**config.mk**
```make
export PLATFORM = asap7
export DESIGN_NAME = cnt_seq_ctrl
export DESIGN_NICKNAME = d
export VERILOG_FILES = /design/src/rtl/cnt_seq_ctrl.sv
export SDC_FILE = /design/constraint.sdc
export NUM_CORES = 1
export LEC_CHECK = 0
export BUFFER_PORTS_ARGS = -buffer_cell BUFx2_ASAP7_75t_R
export CAP_MARGIN = 40
export CORE_MARGIN = 1.2
export CORE_UTILIZATION = 61
export CORNER = WC
export CTS_CLUSTER_DIAMETER = 50
export CTS_CLUSTER_SIZE = 12
export DETAILED_ROUTE_END_ITERATION = 7
export PLACE_DENSITY_LB_ADDON = 0.08
export SYNTH_ARGS = -nofsm -noshare
export SYNTH_HDL_FRONTEND = slang
export SYNTH_SLANG_ARGS = --single-unit
```
**constraint.sdc**
```tcl
# times in ps, capacitances in fF
create_clock -name clk -period 750 [get_ports clk]
set_clock_uncertainty 15 [all_clocks]
set_input_delay 112.5 -clock clk [delete_from_list [all_inputs] [get_ports clk]]
set_output_delay 112.5 -clock clk [all_outputs]
set_load 5 [all_outputs]
```
**src/rtl/cnt_seq_ctrl.sv**
```systemverilog
// Two-counter accumulate sequencer: counts A and B together until B hits its limit,
// then A alone until A hits its limit, and offers A+B on a valid/ready handshake.
module cnt_seq_ctrl #(
  parameter int unsigned W = 4
) (
  input  logic         clk,
  input  logic         reset,
  input  logic         start,
  input  logic         abort,
  input  logic [W-1:0] lim_a,
  input  logic [W-1:0] lim_b,
  output logic [W-1:0] cnt_a,
  output logic [W-1:0] cnt_b,
  output logic [1:0]   phase,
  output logic         busy,
  output logic [W:0]   sum,
  output logic         sum_valid,
  input  logic         sum_ready,
  output logic         done
);

  typedef enum logic [1:0] {
    IDLE   = 2'd0,
    BOTH   = 2'd1,
    ONLY_A = 2'd2,
    RESULT = 2'd3
  } state_t;

  state_t       state;
  logic [W-1:0] lim_a_r;
  logic [W-1:0] lim_b_r;

  // phase mirrors the state register, so it is a flop output by construction
  assign phase = 2'(state);

  always_ff @(posedge clk or posedge reset) begin
    if (reset) begin
      state     <= IDLE;
      cnt_a     <= '0;
      cnt_b     <= '0;
      lim_a_r   <= '0;
      lim_b_r   <= '0;
      sum       <= '0;
      sum_valid <= 1'b0;
      busy      <= 1'b0;
      done      <= 1'b0;
    end else begin
      done <= 1'b0;
      if (abort) begin
        // abort freezes counters and drops any pending result without a done pulse
        state     <= IDLE;
        busy      <= 1'b0;
        sum_valid <= 1'b0;
      end else begin
        case (state)
          IDLE: begin
            if (start) begin
              lim_a_r <= lim_a;
              lim_b_r <= lim_b;
              cnt_a   <= '0;
              cnt_b   <= '0;
              busy    <= 1'b1;
              state   <= BOTH;
            end
          end
          BOTH: begin
            cnt_a <= cnt_a + W'(1);
            if (cnt_b == lim_b_r) begin
              state <= ONLY_A;
            end else begin
              cnt_b <= cnt_b + W'(1);
            end
          end
          ONLY_A: begin
            if (cnt_a == lim_a_r) begin
              sum       <= (W+1)'(cnt_a) + (W+1)'(cnt_b);
              sum_valid <= 1'b1;
              state     <= RESULT;
            end else begin
              cnt_a <= cnt_a + W'(1);
            end
          end
          RESULT: begin
            if (sum_valid && sum_ready) begin
              sum_valid <= 1'b0;
              done      <= 1'b1;
              busy      <= 1'b0;
              state     <= IDLE;
            end
          end
          default: begin
            state <= IDLE;
            busy  <= 1'b0;
          end
        endcase
      end
    end
  end

endmodule

```
[Word level (Yosys, flattened, before mapping)]
Index checks and enable logic that the tools add are counted.
Word-level totals
  memories kept: 0
  ROM bits: 0
  input port bits: 13
  bits in registers: 26
  output and inout port bits: 18
  bits in writable memories: 0
  bits in latches: 0
Operators by class
  $lt $le $gt $ge: 0
  add/sub/neg operators: 3
  reductions and logical operators: 13
  shift-type cells: 0
  muxes and demuxes: 21
  div/mod/pow operators: 0
  $mul: 0
  equal/unequal tests: 12
  bitwise logic cells: 1
Operator list (number)
  2-to-1 mux 4 bit: 3
  inequality test 3 bit, second input constant: 4
  one-hot mux 4 bit (3 select lines): 1
  AND reduction 3 bit: 4
  AND reduction 4 bit: 3
  2-to-1 mux 2 bit: 5
  nonzero test 3 bit: 3
  adder 4 x 1 -> 4 bit, second input constant: 2
  == test 4 bit: 2
  2-to-1 mux 1 bit: 8
  one-hot mux 2 bit (4 select lines): 1
  one-hot mux 4 bit (2 select lines): 1
  inequality test 2 bit, second input constant: 3
  adder 4 x 4 -> 5 bit: 1
  == test 2 bit, second input constant: 2
  one-hot mux 1 bit (2 select lines): 2
  == test 2 x 1 -> 1 bit, second input constant: 1
  logical NOT 2 bit: 1
  nonzero test 2 bit: 1
  logical AND 1 bit: 1
  NOT 1 bit: 1

[Longest topological paths before layout]
Gate-level depths: netlist (run 1).
  depth after elaboration: 4
  gate-level depth with buffers: 8
  depth with buffers taken out: 7

[Worst setup path before layout (run 1)]
Ideal clock, no wire load.
  path type: register to register
  from: reg cnt_b[1]
  to: reg sum[3]
  library setup time: 35.0 ps
  arrival: 452.3 ps
  period minus slack after synthesis: 502.4 ps
  stages on the path, launching flop included: 8
  path buffers: 0
  path slack: 247.6 ps
  path through: DFFASRHQNx1 -> INVx1 -> FAx1 -> FAx1 -> XOR2x2 -> XNOR2x2 -> NOR2x1 -> AO21x1
Between the ends
  cells in the longest elaborated chain, start to end: 1
Ends and longest elaborated chain
  start: declaration: line 13  | output logic [W-1:0] cnt_b,
  start signal: assignment: line 71  | cnt_b <= cnt_b + W'(1);
  adder 4 x 4 -> 5 bit: line 76  | sum <= (W+1)'(cnt_a) + (W+1)'(cnt_b);
  end signal: assignment: line 76
  end: declaration: line 16  | output logic [W:0] sum,
Every way passes these cells.
A chain may end at the register's enable or synchronous reset.

[Worst setup path in the final report (run 1)]
  from: reg cnt_a[0]
  to: reg sum[3]
Between the ends
  cells in the longest elaborated chain, start to end: 2
Ends and longest elaborated chain
  start: declaration: line 12  | output logic [W-1:0] cnt_a,
  start signal: assignment: line 67  | cnt_a <= cnt_a + W'(1);
  start signal: assignment: line 80  | cnt_a <= cnt_a + W'(1);
  parallel branches: the longest is 2 deep, another holds adder 4 x 4 -> 5 bit
Several ways; the timed one is not identified.

==> flow_summary.json, run 1 <==
{
  "path_cells": "NOR2x1 > FAx1 > FAx1 > XOR2x2 > XNOR2x2 > NOR2x1 > AO21x1",
  "htree_levels": 1,
  "p_per_area_nw_per_um2": 5960,
  "area_growth_pct": 16.6,
  "max_freq_ghz": 1.91,
  "synthTopCellsByArea": "DFFASRHQNx1, OA21x2, NAND2x1",
  "synth_cell_types": 34,
  "dpl.hpwl_um": 299,
  "cts_root_buf": "BUFx2",
  "yosysTopAreaCell": "DFFASRHQNx1",
  "routedWlPerCell_um": 1.47,
  "layout_common_cells": "BUFx2, DFFASRHQNx1, TIEHIx1",
  "required_ps": 785,
  "arrival_ps": 559,
  "syn-instance-count": 161,
  "finalSetupViolCount": 0,
  "final-hold-violation-count": 0,
  "async_flop_share_pct": 100,
  "status": "completed",
  "initial_core_util_pct": 64.4,
  "rsz0062_at_grt": "no",
  "vias": 1503,
  "max_slew_margin_pct": 27.0,
  "final_common_cell": "BUFx2",
  "seq_area_frac_synth_pct": 42.2,
  "layout-drive-gt1-share_pct": 40.6,
  "leakage_nw": 267,
  "grt_pass1_vias": 1450,
  "drt-total-wl_um": 377,
  "gp_congestion": 0.484,
  "dieArea_sq_um": 73.7,
  "path_class": "flop to flop",
  "cts_tree": "built",
  "p_int_mw": 0.0952,
  "crit_path_max_incr_delay_ps": 157,
  "ctsHoldBuffers": 0,
  "antennaDiodeCount": 0,
  "clkPwrFrac_pct": 9.8,
  "cp-start-kind": "flop",
  "combPwrFrac_pct": 51.8,
  "syn_area_sq_um": 23.3,
  "setup_tns_ps": 0,
  "avgSynthCellArea_sq_um": 0.145,
  "grt_max_degree": 27,
  "dieWidth_um": 8.59,
  "cts_buffer_depth": 2,
  "tightest_slew_ps": 234,
  "clk_pin_slew_ps": 65,
  "power_switching_mw": 0.0666,
  "core_sq_um": 36.2,
  "drc": 0,
  "grt_pass1_wl_um": 646,
  "cts_setup_buffers": 0,
  "synth-main-ff-cell": "DFFASRHQNx1",
  "grt_usage_pct": 6.52,
  "numCtsBuffers": 3,
  "ant_nets": 0,
  "die_h_um": 8.59,
  "hold_path_class": "input port to flop",
  "cts_sinks": 26,
  "viasPerCell": 5.87,
  "ys_seq_elements": 26,
  "yosys_warnings": 1,
  "fin_crit_sh_pct": 69.9,
  "sw_frac_of_total_pct": 41.1,
  "grt_overflow": 0,
  "fin_crit_ps": 524,
  "drtIter0Drc": 59,
  "netlist.area_leader.share_pct": 42.2,
  "post_cts_resized": 0,
  "port_buffers": 30,
  "drt_first_pass_iters": 2,
  "fin_nets": 228,
  "cp-end-kind": "flop",
  "path_max_fanout": 11,
  "clk_latency_ps": 74,
  "finalMaxSlewViolations": 0,
  "peakVddDrop_v": 0.00185,
  "place_area_sq_um": 26.8,
  "num_rows": 22,
  "maxCapViolations": 0,
  "final_area_sq_um": 27.2,
  "p_seq_share_pct": 38.4,
  "ios": 31,
  "cpMaxStageDelayCell": "DFFASRHQNx1"
}
## final cells by class
class / instances / area, sq um
multi-input combinational: 100 / 11.0
sequential: 26 / 9.86
fill: 193 / 9.04
timing repair buffer: 31 / 2.26
tap: 44 / 1.28
inverter: 25 / 1.24
tie: 26 / 1.14
clock buffer: 4 / 0.394
## Yosys cell counts, types with 2 or more instances
cell	n
AND2x2	2
AND4x1	2
AO21x1	7
AO21x2	2
BUFx2	2
BUFx3	2
BUFx6f	4
DFFASRHQNx1	26
FAx1	2
INVx1	21
INVx2	3
MAJx2	2
NAND2x1	17
NOR2x1	2
OA21x2	21
OAI21x1	9
OR2x2	4
OR3x1	8
XNOR2x1	2
XNOR2x2	7
XOR2x2	3
## final timing paths
path | from | end | slack [ps] | depth (start not counted)
worst min register to register | busy | busy | 66 | 1
min in group asynchronous | reset | lim_a_r[0] | 76 | 3
worst min-delay path | lim_a[1] | lim_a_r[1] | 45 | 2
worst max-delay path | cnt_a[0] | sum[3] | 226 | 7
max in group asynchronous | reset | cnt_b[3] | 599 | 3
worst max register to register | cnt_a[0] | sum[3] | 226 | 7
## per-stage QoR
step / hold slack [ps] / setup WS (ps) / total power [mW] / util, % / std cells
6_report: 44.5 / 226 / 0.162 / 75.1 / 256
4_1_cts: 43.0 / 224 / 0.163 / 75.1 / 256
3_3_place_gp: 67.5 / 249 / 0.146 / 74.0 / 252
3_5_place_dp: 69.1 / 232 / 0.147 / 74.0 / 252
2_1_floorplan: 64.6 / 248 / 0.140 / - / 186
5_1_grt: 40.7 / 209 / 0.169 / 75.1 / 256
## per-layer routing
metal	track usage [%]	routed length [um]	vias to the layer above
M7	0	0	-
M6	0	0	0
M5	2.21	13	0
M4	1.69	32	15
M3	12.9	184	93
M2	14.9	148	812
M1	-	-	583
## sequential cells by signal, indices dropped and copies added (netlist names)
signal     flops
sum            5
sum_valid      1
lim_a_r        4
lim_b_r        4
busy           1
done           1
cnt_b          4
cnt_a          4
phase          2
## power groups by stage
stage / clock network [mW] / logic, mW / registers [mW]
6_report: 0.0159 / 0.0839 / 0.0623
3_3_place_gp: 0 / 0.0832 / 0.0628
2_1_floorplan: 0 / 0.0856 / 0.0540
5_1_grt: 0.0169 / 0.0882 / 0.0635
4_1_cts: 0.0162 / 0.0843 / 0.0622
3_5_place_dp: 0 / 0.0841 / 0.0631
## cell families after synthesis
group / share of synthesized area, %
buffers and inverters: 10.3
and+or+nand+nor: 16.9
xor gates and xnor gates: 8.37
DFF: 42.2
other: 0.187
adders and majority gates: 2.87
AOI/OAI and AO/OA: 19.2
## worst max-delay path, delay by kind of cell (launching register included)
kind / cells / cell delay [ps]
DFF: 1 / 157
adders and majority gates: 2 / 116
xor gates and xnor gates: 2 / 116
and+or+nand+nor: 2 / 67
AOI/OAI and AO/OA: 1 / 27
Power figures use the tool's default switching activity.
==> run 2, diff against run 1 <==
--- a/config.mk
+++ b/config.mk
@@ -5,10 +5,11 @@
 export SDC_FILE = /design/constraint.sdc
 export NUM_CORES = 1
 export LEC_CHECK = 0
+export ABC_AREA = 1
 export BUFFER_PORTS_ARGS = -buffer_cell BUFx2_ASAP7_75t_R
 export CAP_MARGIN = 40
 export CORE_MARGIN = 1.2
-export CORE_UTILIZATION = 61
+export CORE_UTILIZATION = 58
 export CORNER = WC
 export CTS_CLUSTER_DIAMETER = 50
 export CTS_CLUSTER_SIZE = 12
==> constraint.sdc (replaced) <==
# times in ps, capacitances in fF
create_clock -name clk -period 490 [get_ports clk]
set_clock_uncertainty 15 [all_clocks]
set_input_delay 73.5 -clock clk [delete_from_list [all_inputs] [get_ports clk]]
set_output_delay 73.5 -clock clk [all_outputs]
set_load 5 [all_outputs]
==> run 2 against run 1 <==
  * First-iteration DRC count down 64%
  * Final cell count up 24%
  * Critical path depth down 2
  * Worst hold slack worse by 21 ps
  * Total power up 95%
  * Register-to-register slack worse by 180 ps
  * Critical path type unchanged
==> flow_summary.json, run 2 <==
{
  "htree_levels": 1,
  "grt_max_degree": 18,
  "max_freq_ghz": 2.25,
  "cts_root_buf": "BUFx2",
  "synth_cell_types": 30,
  "fin_crit_ps": 444,
  "place_area_sq_um": 32.2,
  "synth.most_common_cell": "DFFASRHQNx1",
  "async_flop_share_pct": 100,
  "cts_tree": "built",
  "finalWorstSetupSlack_ps": 46.2,
  "cts_setup_buffers": 0,
  "dieWidth_um": 9.37,
  "dieArea_sq_um": 87.8,
  "total_power_mw": 0.317,
  "path_class": "flop to flop",
  "setup_tns_ps": 0,
  "vias": 1756,
  "top_register": "sum",
  "yosys.area_share.simple_pct": 24.9,
  "synth_comb_area_leader": "simple AND/OR/NAND/NOR gates",
  "drt_first_pass_iters": 3,
  "area_growth_pct": 17.4,
  "viasPerCell": 5.52,
  "cp-start-kind": "flop",
  "drt-total-wl_um": 433,
  "status": "completed",
  "dpl.hpwl_um": 360,
  "post_cts_resized": 0,
  "ys_seq_elements": 26,
  "cp-end-kind": "flop",
  "syn-instance-count": 200,
  "largest_reg_flops": 5,
  "layout-drive-gt1-share_pct": 35.1,
  "tightest_slew_ps": 165,
  "fin_nets": 285,
  "layout_common_cells": "BUFx2, DFFASRHQNx1, TIEHIx1",
  "numCtsBuffers": 3,
  "synth-main-ff-cell": "DFFASRHQNx1",
  "pre_cts_ws_ps": 57.7,
  "synthTopCellsByArea": "DFFASRHQNx1, NAND2x1, OAI21x1",
  "final_area_sq_um": 33.1,
  "leakage_nw": 318,
  "finalSetupViolCount": 0,
  "num_rows": 25,
  "peakVddDrop_v": 0.00198,
  "maxCapViolations": 0,
  "ant_nets": 0,
  "rsz0062_at_grt": "no",
  "fin_crit_sh_pct": 90.6,
  "final-hold-violation-count": 0,
  "ios": 31,
  "synth-compound-area-share_pct": 15.8,
  "ctsHoldBuffers": 6,
  "routedWlPerCell_um": 1.36,
  "p_per_area_nw_per_um2": 9560,
  "yosys_warnings": 1,
  "cts_sinks": 26,
  "synthTopCellsByCount": "DFFASRHQNx1, NAND2x1, INVx1, NOR2x1, OAI21x1",
  "gp_congestion": 0.537,
  "drc": 0,
  "clk_pin_slew_ps": 65,
  "path_max_fanout": 7,
  "clk_latency_ps": 74,
  "final_common_cell": "BUFx2",
  "grt_overflow": 0,
  "seq_area_frac_synth_pct": 35.0,
  "initial_core_util_pct": 60.4,
  "grt_usage_pct": 6.60,
  "max_slew_margin_pct": 48.5,
  "grt_pass1_wl_um": 749,
  "syn_area_sq_um": 28.2,
  "required_ps": 521,
  "arrival_ps": 474,
  "drtIter0Drc": 21,
  "die_h_um": 9.37,
  "antennaDiodeCount": 0,
  "grt_pass1_vias": 1691,
  "cts_buffer_depth": 2,
  "yosysTopAreaCell": "DFFASRHQNx1",
  "finalMaxSlewViolations": 0,
  "hold_path_class": "input port to flop",
  "netlist.area_leader.share_pct": 35.0,
  "port_buffers": 30,
  "synth-adder-area-share_pct": 1.45,
  "avgSynthCellArea_sq_um": 0.141,
  "synth_xor_area_share_pct": 11.0,
  "core_sq_um": 46.7
}
-- run 2: cell count changes after synthesis, moves of 3 or more --
cell / before / now
OA21x2: 21 / 1
NOR2x1: 2 / 18
AOI21x1: 1 / 10
NAND2x1: 17 / 25
AND3x1: 1 / 8
OAI21x1: 9 / 16
INVx3: 0 / 6
NAND2x2: 1 / 7
XOR2x2: 3 / 9
OR3x1: 8 / 3
OR2x2: 4 / 0
AO21x1: 7 / 10
-- run 2: worst paths after layout --
kind / from / endpoint / slack, ps / cells past startpoint
min in group asynchronous: reset / sum[2] / 25 / 3
min: sum_ready / done / 24 / 3
max: phase[1] / cnt_b[1] / 46 / 5
max in group asynchronous: reset / phase[1] / 298 / 4
min reg2reg: busy / busy / 67 / 1
max reg2reg: phase[1] / cnt_b[1] / 46 / 5
-- run 2: cells by family after synthesis --
group                    count (synthesis)
AO/OA/AOI/OAI                           40
XOR/XNOR                                19
adder cells (fa/ha/maj)                  2
buffers and inverters                   41
flip-flops                              26
other                                    1
AND/OR/NAND/NOR                         71
-- run 2: report_power, final --
part | leakage (nW) | internal, mW | switching [mW]
Combinational | 258 | 0.0890 | 0.112
Clock | 2.83 | 0.00499 | 0.0141
Sequential | 56.8 | 0.0713 | 0.0250
-- run 2: layer usage --
metal | up-vias | track usage (%) | routed length (um)
M1 | 716 | - | -
M2 | 940 | 14.8 | 171
M3 | 83 | 13.2 | 211
M4 | 17 | 2.00 | 35
M5 | 0 | 2.04 | 14
M6 | 0 | 0 | 0
M7 | - | 0 | 0
-- run 2: critical path, stage by stage (launching register included) --
cell         delay [ps]
DFFASRHQNx1         167
NAND2x1              84
INVx1                38
AOI21x1              62
NAND2x1              30
OAI21x1              16
-- run 2: area by class of cell --
type | count | area, sq um
timing repair buffer | 53 | 3.88
fill | 274 | 13.5
multi-input combinational | 132 | 15.0
tap | 50 | 1.46
sequential | 26 | 9.86
clock buffer | 3 | 0.219
inverter | 28 | 1.57
tie | 26 | 1.14
-- run 2: metrics by stage --
step	util [%]	cells	hold WS, ps
5_1_grt	71.0	318	20.7
3_3_place_gp	68.9	305	68.4
4_1_cts	70.3	314	0.160
6_report	71.0	318	23.7
2_1_floorplan	-	225	61.2
3_5_place_dp	68.9	305	68.9
==> run 3, diff against run 2 <==
--- a/config.mk
+++ b/config.mk
@@ -8,6 +8,7 @@
 export ABC_AREA = 1
 export BUFFER_PORTS_ARGS = -buffer_cell BUFx2_ASAP7_75t_R
 export CAP_MARGIN = 40
+export CORE_ASPECT_RATIO = 0.7
 export CORE_MARGIN = 1.2
 export CORE_UTILIZATION = 58
 export CORNER = WC
@@ -18,3 +19,4 @@
 export SYNTH_ARGS = -nofsm -noshare
 export SYNTH_HDL_FRONTEND = slang
 export SYNTH_SLANG_ARGS = --single-unit
+export TNS_END_PERCENT = 1
==> run 3 against run 2 <==
  * Die area increased by 0.60%
  * Maximum frequency hardly changed
  * Worst hold slack worse by 18 ps
  * Largest power group unchanged
  * Final cell count is 2.5% lower
==> flow_summary.json, run 3 (same netlist as run 2, synthesis figures left out) <==
{
  "sw_frac_of_total_pct": 47.4,
  "final_common_cell": "BUFx2",
  "drt-m2-wl_um": 196,
  "drc": 0,
  "port_buffers": 30,
  "max_freq_ghz": 2.25,
  "dieWidth_um": 10.7,
  "cp-start-kind": "flop",
  "setup_tns_ps": 0,
  "viasPerCell": 5.89,
  "wl_m3_um": 212,
  "p_per_area_nw_per_um2": 9850,
  "num_rows": 21,
  "finalMaxSlewViolations": 0,
  "core_sq_um": 46.8,
  "dieArea_sq_um": 88.4,
  "antennaDiodeCount": 0,
  "leakage_nw": 320,
  "rsz0062_at_grt": "no",
  "layout_common_cells": "BUFx2, DFFASRHQNx1, TIEHIx1",
  "finalSetupViolCount": 0,
  "die_h_um": 8.23,
  "largest_reg_flops": 5,
  "fin_crit_ps": 443,
  "arrival_ps": 355,
  "maxCapViolations": 0,
  "status": "completed",
  "cts_tree": "built",
  "routedWlPerCell_um": 1.51,
  "layout-drive-gt1-share_pct": 35.1,
  "fin_crit_sh_pct": 90.5,
  "drtIter0Drc": 17,
  "drt_first_pass_iters": 2,
  "required_ps": 402,
  "top_register": "sum",
  "path_class": "flop to primary output",
  "grt_pass1_wl_um": 791,
  "route.m4.wl_um": 43,
  "p_seq_share_pct": 29.5,
  "vias": 1826,
  "max_slew_margin_pct": 52.0,
  "dpl.hpwl_um": 388,
  "peakVddDrop_v": 0.00368,
  "post_cts_resized": 0,
  "clkPwrFrac_pct": 7.6,
  "drt-total-wl_um": 469,
  "total_power_mw": 0.325,
  "cts_root_buf": "BUFx2",
  "fin_nets": 284,
  "numCtsBuffers": 3,
  "cts_sinks": 26,
  "path_max_fanout": 5,
  "hold_path_class": "input port to async pin",
  "fill_cells": 253,
  "p_int_mw": 0.170,
  "clk_latency_ps": 75,
  "ios": 31,
  "ant_nets": 0,
  "grt_max_degree": 17,
  "grt_pass1_vias": 1683,
  "grt_overflow": 0,
  "tightest_slew_ps": 154,
  "gp_congestion": 0.557,
  "grt_usage_pct": 6.97,
  "cts_buffer_depth": 2,
  "final-hold-violation-count": 0,
  "combPwrFrac_pct": 62.9,
  "initial_core_util_pct": 60.2,
  "power_switching_mw": 0.154,
  "cp-end-kind": "primary output",
  "clk_pin_slew_ps": 68,
  "htree_levels": 1,
  "area_growth_pct": 17.0
}
[run 3: metal layers]
metal	share of wire [%]	global-route usage, %
M2	42	17.5
M7	0	0
M4	9.2	2.37
M5	3.4	1.64
M3	45	12.8
M6	0	0
[run 3: critical path: stages, from the launching register on]
cell and delay (ps):
DFFASRHQNx1 136, BUFx2 56, INVx1 34, BUFx2 53
[run 3: cell type report]
cell class | count | area, sq um | share of cell area, %
clock buffers | 4 | 0.394 | 1.19
well taps | 42 | 1.22 | 3.71
inverters | 28 | 1.57 | 4.77
multi-input cells | 132 | 15.0 | 45.4
repair buffers | 52 | 3.81 | 11.5
tie cells | 26 | 1.14 | 3.45
flip-flops and latches | 26 | 9.86 | 29.9
[run 3: timing repair]
action | CTS | global route
endpoints found under the hold margin | 8 | 1
hold buffers | 8 | 1
setup buffers | 0 | 0
[run 3: through the flow]
step	utilization (%)	worst slack [ps]	std cells	cell area, sq um	hold WS [ps]
2_1_floorplan	-	28.2	225	29.3	61.2
3_3_place_gp	68.2	83.3	297	31.9	68.0
3_5_place_dp	68.2	76.8	297	31.9	69.5
4_1_cts	70.2	42.4	309	32.9	0.339
5_1_grt	70.4	26.4	310	33.0	2.40
6_report	70.4	46.5	310	33.0	6.00
[run 3: power groups by stage]
stage                     clock network, mW  logic, mW  registers, mW
final                                0.0248      0.204         0.0957
after global routing                 0.0271      0.215         0.0975
after CTS                            0.0254      0.205         0.0959
after detailed placement                  0      0.204         0.0971
after global placement                    0      0.204         0.0968
after floorplan                           0      0.189         0.0892
[run 3: path summary, 6_finish.rpt]
path,start,end,slack [ps],depth (start not counted)
max,cnt_b[0],cnt_b[0],47,3
min,reset,lim_b_r[3],6,2
max reg2reg,phase[1],cnt_b[3],65,5
min reg2reg,busy,busy,66,1
max in group asynchronous,reset,sum_valid,309,3
min in group clk,sum_ready,done,24,3
